File: src/rtl/mult_pkg.sv
// Shared definitions for the shift-add multiplier: default operand width and
// the datapath operation decode used by the datapath (and its sequencer).
package mult_pkg;

    localparam int N_DEFAULT = 4;

    typedef enum logic [1:0] {
        OP_HOLD,
        OP_LOAD,
        OP_ADD_SHIFT,
        OP_SHIFT
    } dp_op_e;

    // load beats add_shift beats shift; nothing asserted means hold.
    function automatic dp_op_e decode_op(input logic load,
                                         input logic add_shift,
                                         input logic shift);
        if (load)
            return OP_LOAD;
        else if (add_shift)
            return OP_ADD_SHIFT;
        else if (shift)
            return OP_SHIFT;
        else
            return OP_HOLD;
    endfunction

endpackage

File: src/rtl/result_buffer.sv
// One-entry output buffer with valid/ready handshake; drops a new product and
// raises a sticky overflow flag when the held product has not been consumed.
module result_buffer #(
    parameter int width = 8
) (
    input  logic             clock,
    input  logic             n_reset,
    input  logic             capture,
    input  logic [width-1:0] data,
    input  logic             result_ready,
    output logic [width-1:0] result,
    output logic             result_valid,
    output logic             overflow
);

    logic can_accept;

    // A slot frees up either when empty or when the consumer takes it this cycle.
    assign can_accept = !result_valid || result_ready;

    always_ff @(posedge clock) begin
        if (!n_reset) begin
            result       <= '0;
            result_valid <= 1'b0;
            overflow     <= 1'b0;
        end else if (capture) begin
            if (can_accept) begin
                result       <= data;
                result_valid <= 1'b1;
            end else begin
                overflow <= 1'b1;
            end
        end else if (result_valid && result_ready) begin
            result_valid <= 1'b0;
        end
    end

endmodule

File: src/rtl/multiplier_datapath.sv
// Shift-add multiplier datapath: C/A/Q/M working registers driven by an external
// sequencer, with a one-entry result buffer fed on each rising edge of done.
module multiplier_datapath
    import mult_pkg::*;
#(
    parameter int n = N_DEFAULT
) (
    input  logic           clock,
    input  logic           n_reset,
    input  logic           load,
    input  logic           add_shift,
    input  logic           shift,
    input  logic           done,
    input  logic [n-1:0]   multiplicand,
    input  logic [n-1:0]   multiplier,
    output logic           Q0,
    output logic [2*n-1:0] result,
    output logic           result_valid,
    input  logic           result_ready,
    output logic           overflow
);

    dp_op_e       op;
    logic [n:0]   sum;
    logic         c_reg;
    logic [n-1:0] a_reg;
    logic [n-1:0] q_reg;
    logic [n-1:0] m_reg;
    logic         done_d;
    logic         capture;

    always_comb begin
        op  = decode_op(load, add_shift, shift);
        sum = {1'b0, a_reg} + {1'b0, m_reg};
    end

    // C is always 0 outside an add, so the shift path zero-fills through it.
    always_ff @(posedge clock) begin
        if (!n_reset) begin
            c_reg  <= 1'b0;
            a_reg  <= '0;
            q_reg  <= '0;
            m_reg  <= '0;
            done_d <= 1'b0;
        end else begin
            done_d <= done;
            case (op)
                OP_LOAD: begin
                    c_reg <= 1'b0;
                    a_reg <= '0;
                    q_reg <= multiplier;
                    m_reg <= multiplicand;
                end
                OP_ADD_SHIFT: {c_reg, a_reg, q_reg} <= {1'b0, sum, q_reg[n-1:1]};
                OP_SHIFT:     {c_reg, a_reg, q_reg} <= {1'b0, c_reg, a_reg, q_reg[n-1:1]};
                default: ;
            endcase
        end
    end

    assign Q0      = q_reg[0];
    assign capture = done && !done_d;

    // The buffer samples {A,Q} as it stands this cycle, ahead of any concurrent load.
    result_buffer #(
        .width(2 * n)
    ) u_result_buffer (
        .clock       (clock),
        .n_reset     (n_reset),
        .capture     (capture),
        .data        ({a_reg, q_reg}),
        .result_ready(result_ready),
        .result      (result),
        .result_valid(result_valid),
        .overflow    (overflow)
    );

endmodule

File: config.mk
export PLATFORM = ihp-sg13g2
export DESIGN_NAME = multiplier_datapath
export DESIGN_NICKNAME = d
export VERILOG_FILES = /design/src/rtl/mult_pkg.sv /design/src/rtl/result_buffer.sv /design/src/rtl/multiplier_datapath.sv
export SDC_FILE = /design/constraint.sdc
export NUM_CORES = 1
export LEC_CHECK = 0
export ABC_AREA = 1
export BUFFER_PORTS_ARGS = -buffer_cell sg13g2_buf_4
export CAP_MARGIN = 25
export CORE_MARGIN = 20
export CORE_UTILIZATION = 30
export CTS_CLUSTER_DIAMETER = 100
export DETAILED_ROUTE_END_ITERATION = 10
export GPL_TIMING_DRIVEN = 0
export HOLD_SLACK_MARGIN = 0.1
export MAX_ROUTING_LAYER = Metal4
export PLACE_DENSITY = 0.55
export SYNTH_ARGS = -nofsm -noshare
export SYNTH_HDL_FRONTEND = slang
export SYNTH_HIERARCHICAL = 1
export SYNTH_SLANG_ARGS = --single-unit
File: constraint.sdc
create_clock -name clock -period 1.05 [get_ports clock]
set_input_delay 0 -clock clock [delete_from_list [all_inputs] [get_ports clock]]
set_output_delay 0 -clock clock [all_outputs]
set_load 0.02 [all_outputs]
File: ihp-sg13g2_excerpts/config.mk
# Some lines of ihp-sg13g2/config.mk
# A value set with ?= is a default, which the design's own settings replace.
export DONT_USE_CELLS += \
sg13g2_lgcp_1 \
sg13g2_sighold \
sg13g2_slgcp_1 \
sg13g2_dfrbp_2
export IO_PLACER_V ?= Metal2
export IO_PLACER_H ?= Metal3
export MIN_ROUTING_LAYER    ?= Metal2
export MAX_ROUTING_LAYER    ?= Metal5
File: ihp-sg13g2_excerpts/tech.lef
# Some lines of ihp-sg13g2/lef/sg13g2_tech.lef
LAYER Metal2
  TYPE ROUTING ;
  DIRECTION VERTICAL ;
  PITCH 0.48 ;
  WIDTH 0.20 ;
END Metal2
LAYER Metal3
  TYPE ROUTING ;
  DIRECTION HORIZONTAL ;
  PITCH 0.42 ;
  WIDTH 0.20 ;
END Metal3
LAYER Metal4
  TYPE ROUTING ;
  DIRECTION VERTICAL ;
  PITCH 0.48 ;
  WIDTH 0.20 ;
END Metal4
LAYER Metal5
  TYPE ROUTING ;
  DIRECTION HORIZONTAL ;
  PITCH 0.42 ;
  WIDTH 0.20 ;
END Metal5
# Some lines of ihp-sg13g2/lef/sg13g2_stdcell.lef
SITE CoreSite
  CLASS CORE ;
  SIZE 0.48 BY 3.78 ;
END CoreSite
File: ihp-sg13g2_excerpts/setRC.tcl
# Some lines of ihp-sg13g2/setRC.tcl
# Resistance in kohm and capacitance in pF, per um of wire. Final timing uses extracted values instead.
set_layer_rc -layer Metal2 -resistance 2.53519E-03 -capacitance 1.69121E-04
set_layer_rc -layer Metal3 -resistance 1.54329E-03 -capacitance 1.82832E-04
set_layer_rc -layer Metal4 -resistance 6.31424E-04 -capacitance 1.66454E-04
set_layer_rc -layer Metal5 -resistance 6.84051E-04 -capacitance 8.57431E-05
set_wire_rc -signal -resistance 2.07259E-03 -capacitance 1.73072E-04
set_wire_rc -clock -resistance 2.48603E-03 -capacitance 1.44812E-04
File: ihp-sg13g2_excerpts/cells.lib
/* An excerpt, not the whole library; the values are those that the flow read. It holds, for a
   selection of cell families, the type with the most total area after synthesis of the first run.
   It also covers part of the worst setup path after layout of the first run. Some of that path's
   arcs have their delay table, with only the index points near the path's slews and loads.
   Everything else is left out. */
/* ihp-sg13g2/lib/sg13g2_stdcell_typ_1p20V_25C.lib */
library (sg13g2_stdcell_typ_1p20V_25C) {
  delay_model : table_lookup;
  capacitive_load_unit (1,pf);
  leakage_power_unit : "1pW";
  time_unit : "1ns";
  voltage_unit : "1V";
  nom_temperature : 25;
  nom_voltage : 1.2;
  operating_conditions (sg13g2_stdcell_typ_1p20V_25C) {
    process : 1;
    temperature : 25;
    voltage : 1.2;
  }
  lu_table_template (TIMING_DELAY_7x7ds1) {
    variable_1 : input_net_transition;
    variable_2 : total_output_net_capacitance;
  }
  cell (sg13g2_a21oi_1) {
    area : 9.072;
    cell_leakage_power : 114.477;
    pin (Y) {
      direction : "output";
      function : "!((A1*A2)+B1)";
      max_capacitance : 0.3;
      timing () {
        related_pin : "A2";
        timing_sense : negative_unate;
        timing_type : combinational;
        cell_rise (TIMING_DELAY_7x7ds1) {
          index_1 ("0.0186, 0.0966");
          index_2 ("0.001, 0.0234, 0.039");
          values ( \
            "0.0549455, 0.186451, 0.276798", \
            "0.0831245, 0.219637, 0.310125" \
          );
        }
      }
    }
    pin (A1) {
      direction : "input";
      capacitance : 0.00301392;
    }
    pin (A2) {
      direction : "input";
      capacitance : 0.00304949;
    }
    pin (B1) {
      direction : "input";
      capacitance : 0.00287829;
    }
  }
  cell (sg13g2_buf_4) {
    area : 14.5152;
    pin (X) {
      direction : "output";
      function : "A";
      max_capacitance : 1.2;
      timing () {
        related_pin : "A";
        timing_sense : positive_unate;
        timing_type : combinational;
        cell_fall (TIMING_DELAY_7x7ds1) {
          index_1 ("0.0186, 0.0966");
          index_2 ("0.001, 0.0936");
          values ( \
            "0.0624446, 0.126646", \
            "0.0998451, 0.165055" \
          );
        }
      }
    }
    pin (A) {
      direction : "input";
      capacitance : 0.00370215;
    }
  }
  cell (sg13g2_dfrbpq_1) {
    area : 48.9888;
    cell_leakage_power : 510.516;
    pin (Q) {
      direction : "output";
      function : "IQ";
      max_capacitance : 0.3;
    }
    pin (CLK) {
      direction : "input";
      capacitance : 0.00276968;
    }
    pin (D) {
      direction : "input";
      capacitance : 0.00141962;
    }
    pin (RESET_B) {
      direction : "input";
      capacitance : 0.00508666;
    }
    ff (IQ,IQN) {
      clear : "RESET_B'";
      clocked_on : "CLK";
      next_state : "D";
    }
  }
  cell (sg13g2_inv_1) {
    area : 5.4432;
    cell_leakage_power : 63.0032;
    pin (Y) {
      direction : "output";
      function : "!(A)";
      max_capacitance : 0.3;
    }
    pin (A) {
      direction : "input";
      capacitance : 0.00286745;
    }
  }
  cell (sg13g2_nand3_1) {
    area : 9.072;
    pin (Y) {
      direction : "output";
      function : "!(A*B*C)";
      max_capacitance : 0.3;
      timing () {
        related_pin : "A";
        timing_sense : negative_unate;
        timing_type : combinational;
        cell_fall (TIMING_DELAY_7x7ds1) {
          index_1 ("0.0186, 0.0966, 0.174, 0.3294");
          index_2 ("0.001, 0.0234");
          values ( \
            "0.0439296, 0.180243", \
            "0.0694206, 0.217081", \
            "0.0856332, 0.252329", \
            "0.108146, 0.311207" \
          );
        }
      }
    }
    pin (A) {
      direction : "input";
      capacitance : 0.00287977;
    }
    pin (B) {
      direction : "input";
      capacitance : 0.00300949;
    }
    pin (C) {
      direction : "input";
      capacitance : 0.00297917;
    }
  }
  cell (sg13g2_nor2_2) {
    area : 10.8864;
    pin (Y) {
      direction : "output";
      function : "!(A+B)";
      max_capacitance : 0.3;
      timing () {
        related_pin : "B";
        timing_sense : negative_unate;
        timing_type : combinational;
        cell_rise (TIMING_DELAY_7x7ds1) {
          index_1 ("0.0186, 0.0966");
          index_2 ("0.001, 0.0234, 0.039");
          values ( \
            "0.0310609, 0.0993172, 0.144975", \
            "0.0515849, 0.133242, 0.179925" \
          );
        }
      }
    }
    pin (A) {
      direction : "input";
      capacitance : 0.00580332;
    }
    pin (B) {
      direction : "input";
      capacitance : 0.00560432;
    }
  }
  cell (sg13g2_o21ai_1) {
    area : 9.072;
    cell_leakage_power : 126.64;
    pin (Y) {
      direction : "output";
      function : "!((A1+A2)*B1)";
      max_capacitance : 0.3;
    }
    pin (A1) {
      direction : "input";
      capacitance : 0.00337155;
    }
    pin (A2) {
      direction : "input";
      capacitance : 0.0033406;
    }
    pin (B1) {
      direction : "input";
      capacitance : 0.00320963;
    }
  }
}
Yosys cells after proc, flatten, opt, wreduce, memory -nomap -nowiden
Cells that the tools add are included.

word-level totals
  register bits after elaboration = 23
  bits of input ports = 15
  output and inout bits = 11
  word-level logic and storage cells = 31

cells by class
  add/sub/neg operators = 1
  equal/unequal tests = 4
  muxes and demuxes = 8
  bitwise operators = 1
  reduce and logical (&&, ||, !) cells = 10

operator list
  cell                                                    count
  case mux 4 bit (3 select lines)                         2
  two-way mux 2 bit                                       3
  AND reduction 2 bit                                     3
  adder 4 x 4 -> 5 bit                                    1
  equality test 2 bit (second input constant)             2
  two-way mux 1 bit                                       3
  nonzero test 3 bit                                      1
  equality test 2 x 1 -> 1 bit (second input constant)    1
  logical AND 1 bit                                       2
  logical NOT 1 bit                                       2
  inequality test 2 x 1 -> 1 bit (second input constant)  1
  nonzero test 2 bit                                      1
  logical OR 1 bit                                        1
  NOT 1 bit                                               1

Longest topological paths before layout
Gate-level depths: netlist of the first run.

  depth after elaboration = 5
  depth in mapped cells = 8

Cells and area by module
The synthesis of the first run kept the hierarchy.

by module, submodules not included
  module               times used  cells each  area an instance (um2)  sequential area each (um2)
  multiplier_datapath  1           88          1313.5                  636.9
  result_buffer        1           61          909.0                   489.9

Least setup slack after synthesis of the first run
No wires, ideal clock.

  path kind = register to register
  start = register a_reg[0]
  end = register a_reg[3]
  library setup time = 0.122 ns
  arrival = 0.710 ns
  data required time = 0.928 ns
  slack = 0.218 ns
  cell stages (with the launch flop) = 9
  path buffers = 0
  cells stage by stage = dfrbpq_1 -> nand2_2 -> o21ai_1 -> nand2_2 -> nand2_2 -> nand2_2 -> nand2_2 -> nand2_2 -> a21oi_2

between the ends
  word-level cells in the longest chain between the ends = 2

RTL lines
  what                             RTL line                   source
  start, declared                  multiplier_datapath.sv:26  logic [n-1:0] a_reg;
  start signal, assigned           multiplier_datapath.sv:54  OP_ADD_SHIFT: {c_reg, a_reg, q_reg} <= {1'b0, sum, q_reg[n-1:1]};
  start signal, assigned           multiplier_datapath.sv:55  OP_SHIFT: {c_reg, a_reg, q_reg} <= {1'b0, c_reg, a_reg, q_reg[n-1:1]};
  adder 4 x 4 -> 5 bit             multiplier_datapath.sv:34  sum = {1'b0, a_reg} + {1'b0, m_reg};
  case mux 4 bit (3 select lines)  multiplier_datapath.sv:47  case (op)

No other way between the ends.
A chain may end at the register's enable or synchronous reset.

Worst setup path after layout of the first run
  start = input port add_shift
  end = register q_reg[3]

between the ends
  word-level cells in the longest chain between the ends = 4
  elaborated cells between the ends (all ways) = 7
  classes of those cells = 3 x eq/ne; 3 x mux; 1 x reduce/logical

RTL lines
  what                                                                          RTL line                   source
  start, declared                                                               multiplier_datapath.sv:11  input logic add_shift,
  two-way mux 2 bit (*)                                                         mult_pkg.sv:20             else if (add_shift)
  two-way mux 2 bit (*)                                                         mult_pkg.sv:18             if (load)
  equality test 2 bit / equality test 2 x 1 -> 1 bit (equally long branches)    n/a
  case mux 4 bit (3 select lines) / nonzero test 3 bit (equally long branches)  n/a
  end signal, assigned                                                          multiplier_datapath.sv:51  q_reg <= multiplier;
  end signal, assigned                                                          multiplier_datapath.sv:54
  end signal, assigned                                                          multiplier_datapath.sv:55
  end, declared                                                                 multiplier_datapath.sv:27  logic [n-1:0] q_reg;

Every way passes the cells marked *; elsewhere a longest branch is shown, timed or not.

Use of the excerpt's cells after synthesis of the first run
cells by type
  library cell      count  total area (um2)
  dfrbpq_1          23     1126.7
  a21oi_1           15     136.1
  inv_1             23     125.2
  o21ai_1           13     117.9
  nand3_1           12     108.9
  nor2_2            3      32.7
  buf_4             2      29.0
  other types (13)  58     546.0
  total             149    2222.5

Worst setup path after layout of the first run, arc by arc
Loads are pin plus wire capacitance. Wire resistance can move a delay away from a plain table lookup.

launch
  path kind = input to register
  input arrival = 0.0000 ns

arc by arc
  library cell   arc    edges       input wire delay (ns)  input transition (ns)  load (pF)  cell delay (ns)
  dlygate4sd3_1  A->X   fall->fall  0.0000                 0.0001                 0.0045     0.3608
  buf_4          A->X   fall->fall  0.0000                 0.0409                 0.0116     0.0805
  nor2_2         B->Y   fall->rise  0.0002                 0.0244                 0.0229     0.1001
  nand3_1        A->Y   rise->fall  0.0001                 0.1089                 0.0030     0.0853
  dlygate4sd3_1  A->X   fall->fall  0.0000                 0.0640                 0.0042     0.3951
  a21oi_1        A2->Y  fall->rise  0.0000                 0.0402                 0.0021     0.0694

end of the path
  arrival = 1.0916 ns
  data required time = 1.1204 ns
  slack = 0.0288 ns

==> results of run 1 <==
[power by group through the flow]
| stage | registers (mW) | logic (mW) | clock network [mW] |
|---|---|---|---|
| 4_1_cts | 1.27 | 0.257 | 0.387 |
| 6_report | 1.27 | 0.258 | 0.371 |
| 3_3_place_gp | 1.28 | 0.213 | 0 |
| 3_5_place_dp | 1.28 | 0.221 | 0 |
| 2_1_floorplan | 1.29 | 0.116 | 0 |
| 5_1_grt | 1.27 | 0.282 | 0.413 |
[critical path: stages]
cell and delay [ns]:
dlygate4sd3_1 0.36, buf_4 0.08, nor2_2 0.10, nand3_1 0.09, dlygate4sd3_1 0.40, a21oi_1 0.07
[worst max path at each step]
stage	end	cells past startpoint	from	slack (ns)
2_1_floorplan	a_reg[3]	8	a_reg[0]	0.22
3_3_place_gp	a_reg[3]	8	a_reg[0]	0.14
3_5_place_dp	u_result_buffer/result[1]	7	done_d	0.01
4_1_cts	u_result_buffer/result[1]	9	result_ready	0.03
5_1_grt	a_reg[3]	8	a_reg[0]	0.001
6_report	q_reg[3]	6	add_shift	0.03
[kinds of logic (layout without fill, tap and decap cells)]
group / count (synthesis) / in the layout / synth area share
DFF: 23 / 23 / 0.507
and+or+nand+nor: 59 / 59 / 0.239
xor gates and xnor gates: 2 / 2 / 0.0131
other: 2 / 23 / 0.00653
AOI/OAI and AO/OA: 34 / 34 / 0.149
buffers and inverters: 29 / 81 / 0.0857
[stage by stage]
stage / hold slack, ns / setup slack [ns]
after global routing: 0.0695 / 0.00124
after CTS: 0.0569 / 0.0339
after global placement: 0.148 / 0.137
after floorplan: 0.0794 / 0.218
after detailed placement: 0.150 / 0.0117
final: 0.0633 / 0.0288
[cells in the mapped netlist]
cell and number:
a21oi_1 15, a21oi_2 1, a221oi_1 2, a22oi_1 3
buf_1 2, buf_4 2, dfrbpq_1 23, inv_1 23
inv_4 2, nand2_1 16, nand2_2 9, nand2b_1 8
nand3_1 12, nand3b_1 1, nor2_2 3, nor2b_1 9
nor3_1 1, o21ai_1 13, tiehi 2, xor2_1 2
[metal layers]
layer   wire [um]  share of wire  vias to the layer above
Metal2       2170           0.53                      446
Metal3       1860           0.46                       15
Metal4         43          0.011                        0
Metal1          -              -                      621
Metal5          0              0                        -
[cell type report]
| type | count | area, um^2 | area share |
|---|---|---|---|
| Buffer | 4 | 43.5 | 0.0140 |
| Inverter | 25 | 147 | 0.0472 |
| Clock buffer | 5 | 72.6 | 0.0233 |
| Clock inverter | 1 | 5.44 | 0.00175 |
| Multi-Input combinational cell | 95 | 891 | 0.286 |
| Sequential cell | 23 | 1130 | 0.362 |
| Timing Repair Buffer | 46 | 659 | 0.212 |
| Tie cell | 23 | 167 | 0.0536 |
[what timing repair did]
| action | CTS | global route |
|---|---|---|
| gates resized for setup | 1 | 2 |
| endpoints found under the setup margin | 1 | 1 |
| endpoints found under the hold margin | 15 | 3 |
==> results.sh, run 1 <==
export IMPL_cts_setup_buffers=0
export IMPL_grt_usage=0.0523
export IMPL_wl_mm=4.08
export IMPL_taps=0
export IMPL_placed_cells=200
export IMPL_drt_iter0_markers=47
export IMPL_regMostFlops="u_result_buffer/result"
export IMPL_hold_depth=3
export IMPL_p_leak_nw=269
export IMPL_syn_inst=149
export IMPL_worstSetupEndpointType="register"
export IMPL_drive_above_1_share=0.221
export IMPL_ir_drop_uv=2590
export IMPL_clock_sinks=23
export IMPL_grt_util_metal3=0.0599
export IMPL_port_buffers=24
export IMPL_path_class="in -> reg"
export IMPL_yosysSeqAreaShare=0.507
export IMPL_finish_utilization=0.438
export IMPL_combPwrFrac=0.136
export IMPL_ys_seq_elements=23
export IMPL_r2r_end="a_reg[3]"
export IMPL_relSlewSlack=0.930
export IMPL_final_common_cell="buf_4"
export IMPL_p_clk_frac=0.196
export IMPL_powerDensity_nw_per_um2=609
export IMPL_clockBufferDepth=2
export IMPL_yosysWarnings=4
export IMPL_antenna_cells=0
export IMPL_cts_tree="done"
export IMPL_hold_buffers=16
export IMPL_drt_pass1_iter_count=4
export IMPL_coreArea_um2=7110
export IMPL_hold_viol=0
export IMPL_grt_max_degree=9
export IMPL_min_to="q_reg[0]"
export IMPL_yosysUniqueCellTypes=20
export IMPL_dpl_cell_area_um2=2770
export IMPL_dieArea_um2=15900
export IMPL_drv_slew=0
export IMPL_hold_start="load"
export IMPL_dp_hpwl_mm=3.24
export IMPL_final_cells=222
export IMPL_ant_nets=0
export IMPL_drc=0
export IMPL_grt_busiest_layer="Metal2"
export IMPL_drv_fanout=0
export IMPL_synth_area_um2=2220
export IMPL_nFillCells=439
export IMPL_max_cap_viol_count=0
export IMPL_timing_final_crit_period_ns=1.02
export IMPL_synth_top_area_share=0.507
export IMPL_startpoint_type="input port"
export IMPL_stdcell_area_um2=3110
export IMPL_initial_core_util=0.313
export IMPL_skew_ns=0.00602
export IMPL_internal_power_mw=1.56
export IMPL_p_switching_mw=0.333
export IMPL_antenna_found_initial=0
export IMPL_power_mw=1.90
export IMPL_critPathRequiredTime_ns=1.12
export IMPL_cts_max_level=2
export IMPL_first_global_vias=1126
export IMPL_die_w_um=126
export IMPL_nNetsFinal=238
export IMPL_grt_pass1_wl_mm=6.54
export IMPL_largest_reg_flops=8
export IMPL_fp_dieH_um=126
export IMPL_worst_r2r_path_depth=8
export IMPL_period_share=0.973
export IMPL_root_buffer="buf_4"
export IMPL_cts_reportedPaths_clkPinSlew_ns=0.04
export IMPL_tightestPinTransition_ns=0.174
export IMPL_outcome="finished clean"
export IMPL_rsz0062_at_grt="no"
export IMPL_final_cell_mix="buf_4, inv_1, dfrbpq_1, tiehi"
export IMPL_pwr_share_seq=0.668
export IMPL_min_path_type="in -> reg"
export IMPL_gp_congestion=0.652
export IMPL_wire_per_inst_um=18.4
export IMPL_timing_rr_start="a_reg[0]"
export IMPL_cts_buffers=5
export IMPL_overflow=0
export IMPL_ioPinCount=26
export IMPL_viasPerCell=4.87
export IMPL_r2r_slack_ns=0.08
export IMPL_ys_top_cells_by_area="dfrbpq_1, a21oi_1, inv_1"
export IMPL_power_share_switching=0.175
export IMPL_synth_top_area_cell="dfrbpq_1"
export IMPL_cp_max_fo=5
export IMPL_tns_ns=0
export IMPL_final_setup_viol_count=0
export IMPL_insertion_delay_ns=0.20
export IMPL_grtUsagemetal4=0
export IMPL_grt_metal2_usage=0.0943
export IMPL_num_vias=1082
export IMPL_syn2layout_area_growth_pct=40.0
export IMPL_max_freq_ghz=0.979
export IMPL_rows=22
export IMPL_cp_arrival_ns=1.09
export IMPL_synth_area_per_cell_um2=14.9
(Power assumes the default switching activity.)
==> inputs of run 2 (changes only) <==
--- a/config.mk
+++ b/config.mk
@@ -12,10 +12,10 @@
 export CORE_UTILIZATION = 30
 export CTS_CLUSTER_DIAMETER = 100
 export DETAILED_ROUTE_END_ITERATION = 10
-export GPL_TIMING_DRIVEN = 0
 export HOLD_SLACK_MARGIN = 0.1
 export MAX_ROUTING_LAYER = Metal4
 export PLACE_DENSITY = 0.55
+export REMOVE_ABC_BUFFERS = 1
 export SYNTH_ARGS = -nofsm -noshare
 export SYNTH_HDL_FRONTEND = slang
 export SYNTH_HIERARCHICAL = 1
==> results.sh, run 2 (synthesized netlist as in run 1, its figures left out) <==
export IMPL_outcome="finished clean"
export IMPL_hold_depth=4
export IMPL_power_share_switching=0.170
export IMPL_dieArea_um2=15900
export IMPL_num_vias=1134
export IMPL_wire_per_inst_um=18.1
export IMPL_startpoint_type="input port"
export IMPL_grt_pass1_wl_mm=6.84
export IMPL_gp_congestion=0.609
export IMPL_powerDensity_nw_per_um2=599
export IMPL_syn2layout_area_growth_pct=42.0
export IMPL_min_path_type="in -> reg"
export IMPL_port_buffers=25
export IMPL_p_clk_frac=0.190
export IMPL_cts_tree="done"
export IMPL_final_cells=225
export IMPL_critPathRequiredTime_ns=1.11
export IMPL_nNetsFinal=241
export IMPL_wl_mm=4.07
export IMPL_skew_ns=0.00177
export IMPL_drc=0
export IMPL_r2r_end="a_reg[3]"
export IMPL_hold_viol=0
export IMPL_pwr_share_seq=0.670
export IMPL_nFillCells=453
export IMPL_grt_usage=0.0523
export IMPL_path_class="in -> reg"
export IMPL_drt_iter0_markers=76
export IMPL_taps=0
export IMPL_regMostFlops="u_result_buffer/result"
export IMPL_worst_r2r_path_depth=7
export IMPL_ioPinCount=26
export IMPL_final_setup_viol_count=0
export IMPL_drt_pass1_iter_count=4
export IMPL_rows=22
export IMPL_cts_buffers=5
export IMPL_p_leak_nw=264
export IMPL_drv_slew=0
export IMPL_clock_sinks=23
export IMPL_placed_cells=197
export IMPL_die_w_um=126
export IMPL_largest_reg_flops=8
export IMPL_multi_input_area_um2=891
export IMPL_drive_above_1_share=0.200
export IMPL_cp_max_fo=3
export IMPL_final_cell_mix="buf_4, inv_1, dfrbpq_1, tiehi, dlygate4sd3_1"
export IMPL_hold_start="load"
export IMPL_initial_core_util=0.313
export IMPL_timing_final_crit_period_ns=1.00
export IMPL_ant_nets=0
export IMPL_rsz0062_at_grt="no"
export IMPL_antenna_cells=0
export IMPL_period_share=0.953
export IMPL_relSlewSlack=0.931
export IMPL_cts_resized=0
export IMPL_max_cap_viol_count=0
export IMPL_grt_max_degree=9
export IMPL_timing_rr_start="a_reg[2]"
export IMPL_fp_dieH_um=126
export IMPL_internal_power_mw=1.57
export IMPL_root_buffer="buf_4"
export IMPL_p_switching_mw=0.323
export IMPL_ir_drop_uv=5620
export IMPL_clockBufferDepth=2
export IMPL_min_to="q_reg[1]"
export IMPL_tightestPinTransition_ns=0.174
export IMPL_max_freq_ghz=0.999
export IMPL_coreArea_um2=7110
export IMPL_seqCellArea_um2=1130
export IMPL_final_common_cell="buf_4"
export IMPL_tns_ns=0
export IMPL_cts_reportedPaths_clkPinSlew_ns=0.04
export IMPL_antenna_found_initial=0
export IMPL_drv_fanout=0
export IMPL_dp_hpwl_mm=3.17
export IMPL_viasPerCell=5.04
export IMPL_overflow=0
export IMPL_combPwrFrac=0.140
export IMPL_worstSetupEndpointType="register"
export IMPL_r2r_slack_ns=0.11
export IMPL_cp_arrival_ns=1.06
export IMPL_cts_max_level=2
export IMPL_insertion_delay_ns=0.19
export IMPL_first_global_vias=1210
## run 2: changes by cell type in the layout (fill, tap and decap cells not counted), sizes merged
cell | previous run | this run
dlygate4sd3 | 16 | 20
buf | 39 | 38
## run 2: final cells by class
type / instances / area share
Sequential cell: 23 / 0.357
Multi-Input combinational cell: 95 / 0.282
Clock inverter: 1 / 0.00172
Clock buffer: 5 / 0.0230
Timing Repair Buffer: 53 / 0.237
Tie cell: 23 / 0.0529
Inverter: 25 / 0.0466
## run 2: how the worst max path moves through the flow
stage / from / end / slack [ns] / depth (start not counted)
final: add_shift / a_reg[1] / 0.05 / 6
after floorplan: a_reg[0] / a_reg[3] / 0.22 / 8
after global routing: add_shift / q_reg[3] / 0.007 / 6
after global placement: a_reg[0] / a_reg[3] / 0.18 / 8
after CTS: add_shift / a_reg[1] / 0.03 / 6
after detailed placement: a_reg[0] / a_reg[3] / 0.13 / 8
## run 2: what timing repair did
action,4_1_cts,5_1_grt
endpoints found under the setup margin,0,2
hold buffers,20,0
setup buffers,0,2
endpoints found under the hold margin,15,0
## run 2: power groups by stage
stage | registers (mW) | logic (mW) | clock network [mW]
floorplan | 1.29 | 0.105 | 0
global placement | 1.28 | 0.216 | 0
detailed placement | 1.28 | 0.217 | 0
CTS | 1.27 | 0.264 | 0.384
global route | 1.27 | 0.294 | 0.413
finish | 1.27 | 0.265 | 0.360
## run 2: per-stage QoR
| step | instance area [um^2] | worst slack, ns | util | hold slack (ns) | total power [mW] |
|---|---|---|---|---|---|
| floorplan | 2330 | 0.219 | - | 0.0708 | 1.40 |
| CTS | 3140 | 0.0322 | 0.442 | 0.0819 | 1.92 |
| global placement | 2740 | 0.177 | 0.385 | 0.148 | 1.50 |
| detailed placement | 2740 | 0.131 | 0.385 | 0.149 | 1.50 |
| global route | 3160 | 0.00677 | 0.444 | 0.103 | 1.98 |
| finish | 3160 | 0.0489 | 0.444 | 0.0846 | 1.89 |
## run 2: critical path, cell delays in order
cell	delay [ns]
dlygate4sd3_1	0.36
buf_4	0.08
nor2_2	0.07
dlygate4sd3_1	0.40
o21ai_1	0.06
a21oi_1	0.09
## run 2: layer usage
| layer | wire (um) | part of all wire | track usage |
|---|---|---|---|
| Metal3 | 1850 | 0.45 | 0.0613 |
| Metal5 | 0 | 0 | - |
| Metal4 | 32 | 0.0079 | 0 |
| Metal2 | 2190 | 0.54 | 0.0928 |
==> inputs of run 3 (changes only) <==
--- a/config.mk
+++ b/config.mk
@@ -5,7 +5,6 @@
 export SDC_FILE = /design/constraint.sdc
 export NUM_CORES = 1
 export LEC_CHECK = 0
-export ABC_AREA = 1
 export BUFFER_PORTS_ARGS = -buffer_cell sg13g2_buf_4
 export CAP_MARGIN = 25
 export CORE_MARGIN = 20
@@ -14,7 +13,7 @@
 export DETAILED_ROUTE_END_ITERATION = 10
 export HOLD_SLACK_MARGIN = 0.1
 export MAX_ROUTING_LAYER = Metal4
-export PLACE_DENSITY = 0.55
+export PLACE_DENSITY = 0.54
 export REMOVE_ABC_BUFFERS = 1
 export SYNTH_ARGS = -nofsm -noshare
 export SYNTH_HDL_FRONTEND = slang
==> constraint.sdc (replaced) <==
create_clock -name clock -period 1.24 [get_ports clock]
set_input_delay 0 -clock clock [delete_from_list [all_inputs] [get_ports clock]]
set_output_delay 0 -clock clock [all_outputs]
set_load 0.02 [all_outputs]
==> results.sh, run 3 <==
export IMPL_outcome="finished clean"
export IMPL_coreArea_um2=7220
export IMPL_rsz0062_at_grt="no"
export IMPL_placed_cells=179
export IMPL_overflow=0
export IMPL_ys_top_cells_by_area="dfrbpq_1, and2_1, mux2_1"
export IMPL_wl_mm=4.02
export IMPL_drt_iter0_markers=25
export IMPL_cts_setup_buffers=0
export IMPL_root_buffer="buf_4"
export IMPL_p_leak_nw=273
export IMPL_regMostFlops="u_result_buffer/result"
export IMPL_cp_max_fo=6
export IMPL_cts_reportedPaths_clkPinSlew_ns=0.04
export IMPL_cts_resized=0
export IMPL_largest_reg_flops=8
export IMPL_cp_top_family="buffers and inverters"
export IMPL_synth_most_common_cell="and2_1"
export IMPL_grt_max_degree=9
export IMPL_tns_ns=0
export IMPL_wire_per_inst_um=20.2
export IMPL_dp_hpwl_mm=3.18
export IMPL_drv_slew=0
export IMPL_min_path_type="reg -> reg"
export IMPL_relSlewSlack=0.902
export IMPL_synth_top_area_share=0.494
export IMPL_powerDensity_nw_per_um2=491
export IMPL_dpl_cell_area_um2=2790
export IMPL_timing_final_crit_period_ns=1.01
export IMPL_insertion_delay_ns=0.19
export IMPL_die_w_um=127
export IMPL_power_mw=1.52
export IMPL_synthFlopType="dfrbpq_1"
export IMPL_drt_pass1_iter_count=4
export IMPL_startpoint_type="input port"
export IMPL_cts_buffers=5
export IMPL_syn2layout_area_growth_pct=36.0
export IMPL_fp_dieH_um=127
export IMPL_final_cells=199
export IMPL_drc=0
export IMPL_gp_congestion=0.591
export IMPL_grt_pass1_wl_mm=6.65
export IMPL_yosysUniqueCellTypes=29
export IMPL_grt_usage=0.0530
export IMPL_synth_top_area_cell="dfrbpq_1"
export IMPL_first_global_vias=1086
export IMPL_cts_tree="done"
export IMPL_max_cap_viol_count=0
export IMPL_drive_above_1_share=0.181
export IMPL_clock_sinks=23
export IMPL_ir_drop_uv=2840
export IMPL_synthTopCellsByCount="and2_1, dfrbpq_1, mux2_1"
export IMPL_yosysWarnings=4
export IMPL_skew_ns=0.00315
export IMPL_hold_viol=0
export IMPL_initial_core_util=0.316
export IMPL_port_buffers=25
export IMPL_cpPeakStageDelay_ns=0.35
export IMPL_crit_slowest_cell="dlygate4sd3_1"
export IMPL_ys_seq_elements=23
export IMPL_dieArea_um2=16200
export IMPL_tightestPinTransition_ns=0.245
export IMPL_final_setup_viol_count=0
export IMPL_num_vias=1023
export IMPL_worstSetupEndpointType="register"
export IMPL_cts_max_level=2
export IMPL_crit_chain="dlygate4sd3_1 > buf_4 > buf_1 > nand2b_1 > o21ai_1 > a221oi_1 > mux2_1 > nor2b_1"
export IMPL_nNetsFinal=215
export IMPL_setup_slack_ns=0.229
export IMPL_drv_fanout=0
export IMPL_taps=0
export IMPL_stdcell_area_um2=3100
export IMPL_rows=22
export IMPL_path_class="in -> reg"
export IMPL_viasPerCell=5.14
export IMPL_cp_arrival_ns=1.09
export IMPL_final_cell_mix="buf_4, and2_1, dfrbpq_1, tiehi, dlygate4sd3_1"
export IMPL_max_freq_ghz=0.989
export IMPL_cp_buffers_inverters=3
export IMPL_syn_inst=130
export IMPL_critPathRequiredTime_ns=1.32
export IMPL_clockBufferDepth=2
export IMPL_ant_nets=0
export IMPL_hold_depth=2
export IMPL_yosysSeqAreaShare=0.494
export IMPL_dp_slack_ns=0.263
export IMPL_antenna_cells=0
export IMPL_final_common_cell="buf_4"
export IMPL_cp_depth=8
export IMPL_period_share=0.815
export IMPL_antenna_found_initial=0
export IMPL_synth_area_per_cell_um2=17.5
export IMPL_synth_area_um2=2280
export IMPL_worst_r2r_path_depth=5
export IMPL_ioPinCount=26
run 3: final timing paths:
kind | from | endpoint | slack, ns
worst max-delay path | add_shift | q_reg[3] | 0.23
worst min-delay path | u_result_buffer/overflow | u_result_buffer/overflow | 0.30
worst max register to register | a_reg[1] | a_reg[2] | 0.25
worst min register to register | u_result_buffer/overflow | u_result_buffer/overflow | 0.30
run 3: report_power, final:
group          total [mW]  internal (mW)  switching [mW]
Clock               0.307          0.151           0.156
Combinational       0.170          0.102          0.0679
Sequential           1.04           1.03          0.0131
run 3: worst register-to-register path: cells and delay by family, from the launching register on:
| family | cells | stage delay, ns |
|---|---|---|
| simple gates | 3 | 0.35 |
| flops | 1 | 0.25 |
| compound gates | 2 | 0.28 |
run 3: kinds of logic after synthesis:
group / Yosys count / share of synthesized area
simple gates: 57 / 0.234
flops: 23 / 0.494
compound gates: 21 / 0.0923
mux: 14 / 0.112
buf+inv: 9 / 0.0358
xor+xnor: 4 / 0.0255
other cells: 2 / 0.00636
run 3: stage by stage:
stage / util / hold slack, ns
final: 0.429 / 0.295
after global routing: 0.429 / 0.305
after CTS: 0.429 / 0.293
after detailed placement: 0.387 / 0.157
after global placement: 0.387 / 0.157
after floorplan: - / 0.0805
run 3: area by class of cell:
class	instances	area [um^2]
flip-flops and latches	23	1130
inverters	4	21.8
clock inverters	1	5.44
clock buffers	5	72.6
fillers	461	4120
multi-input cells	96	1060
tie cells	23	167
repair buffers	47	650
run 3: per-layer routing:
metal   up-vias  GRT usage  wire length (um)
Metal5        -          -                 0
Metal3       22     0.0600              1800
Metal1      569          -                 -
Metal4        0          0                78
Metal2      432     0.0967              2140
run 3: timing repair:
item | in CTS | in global routing
setup endpoints to repair | 0 | 0
hold endpoints to repair | 15 | 0
hold buffers | 14 | 0
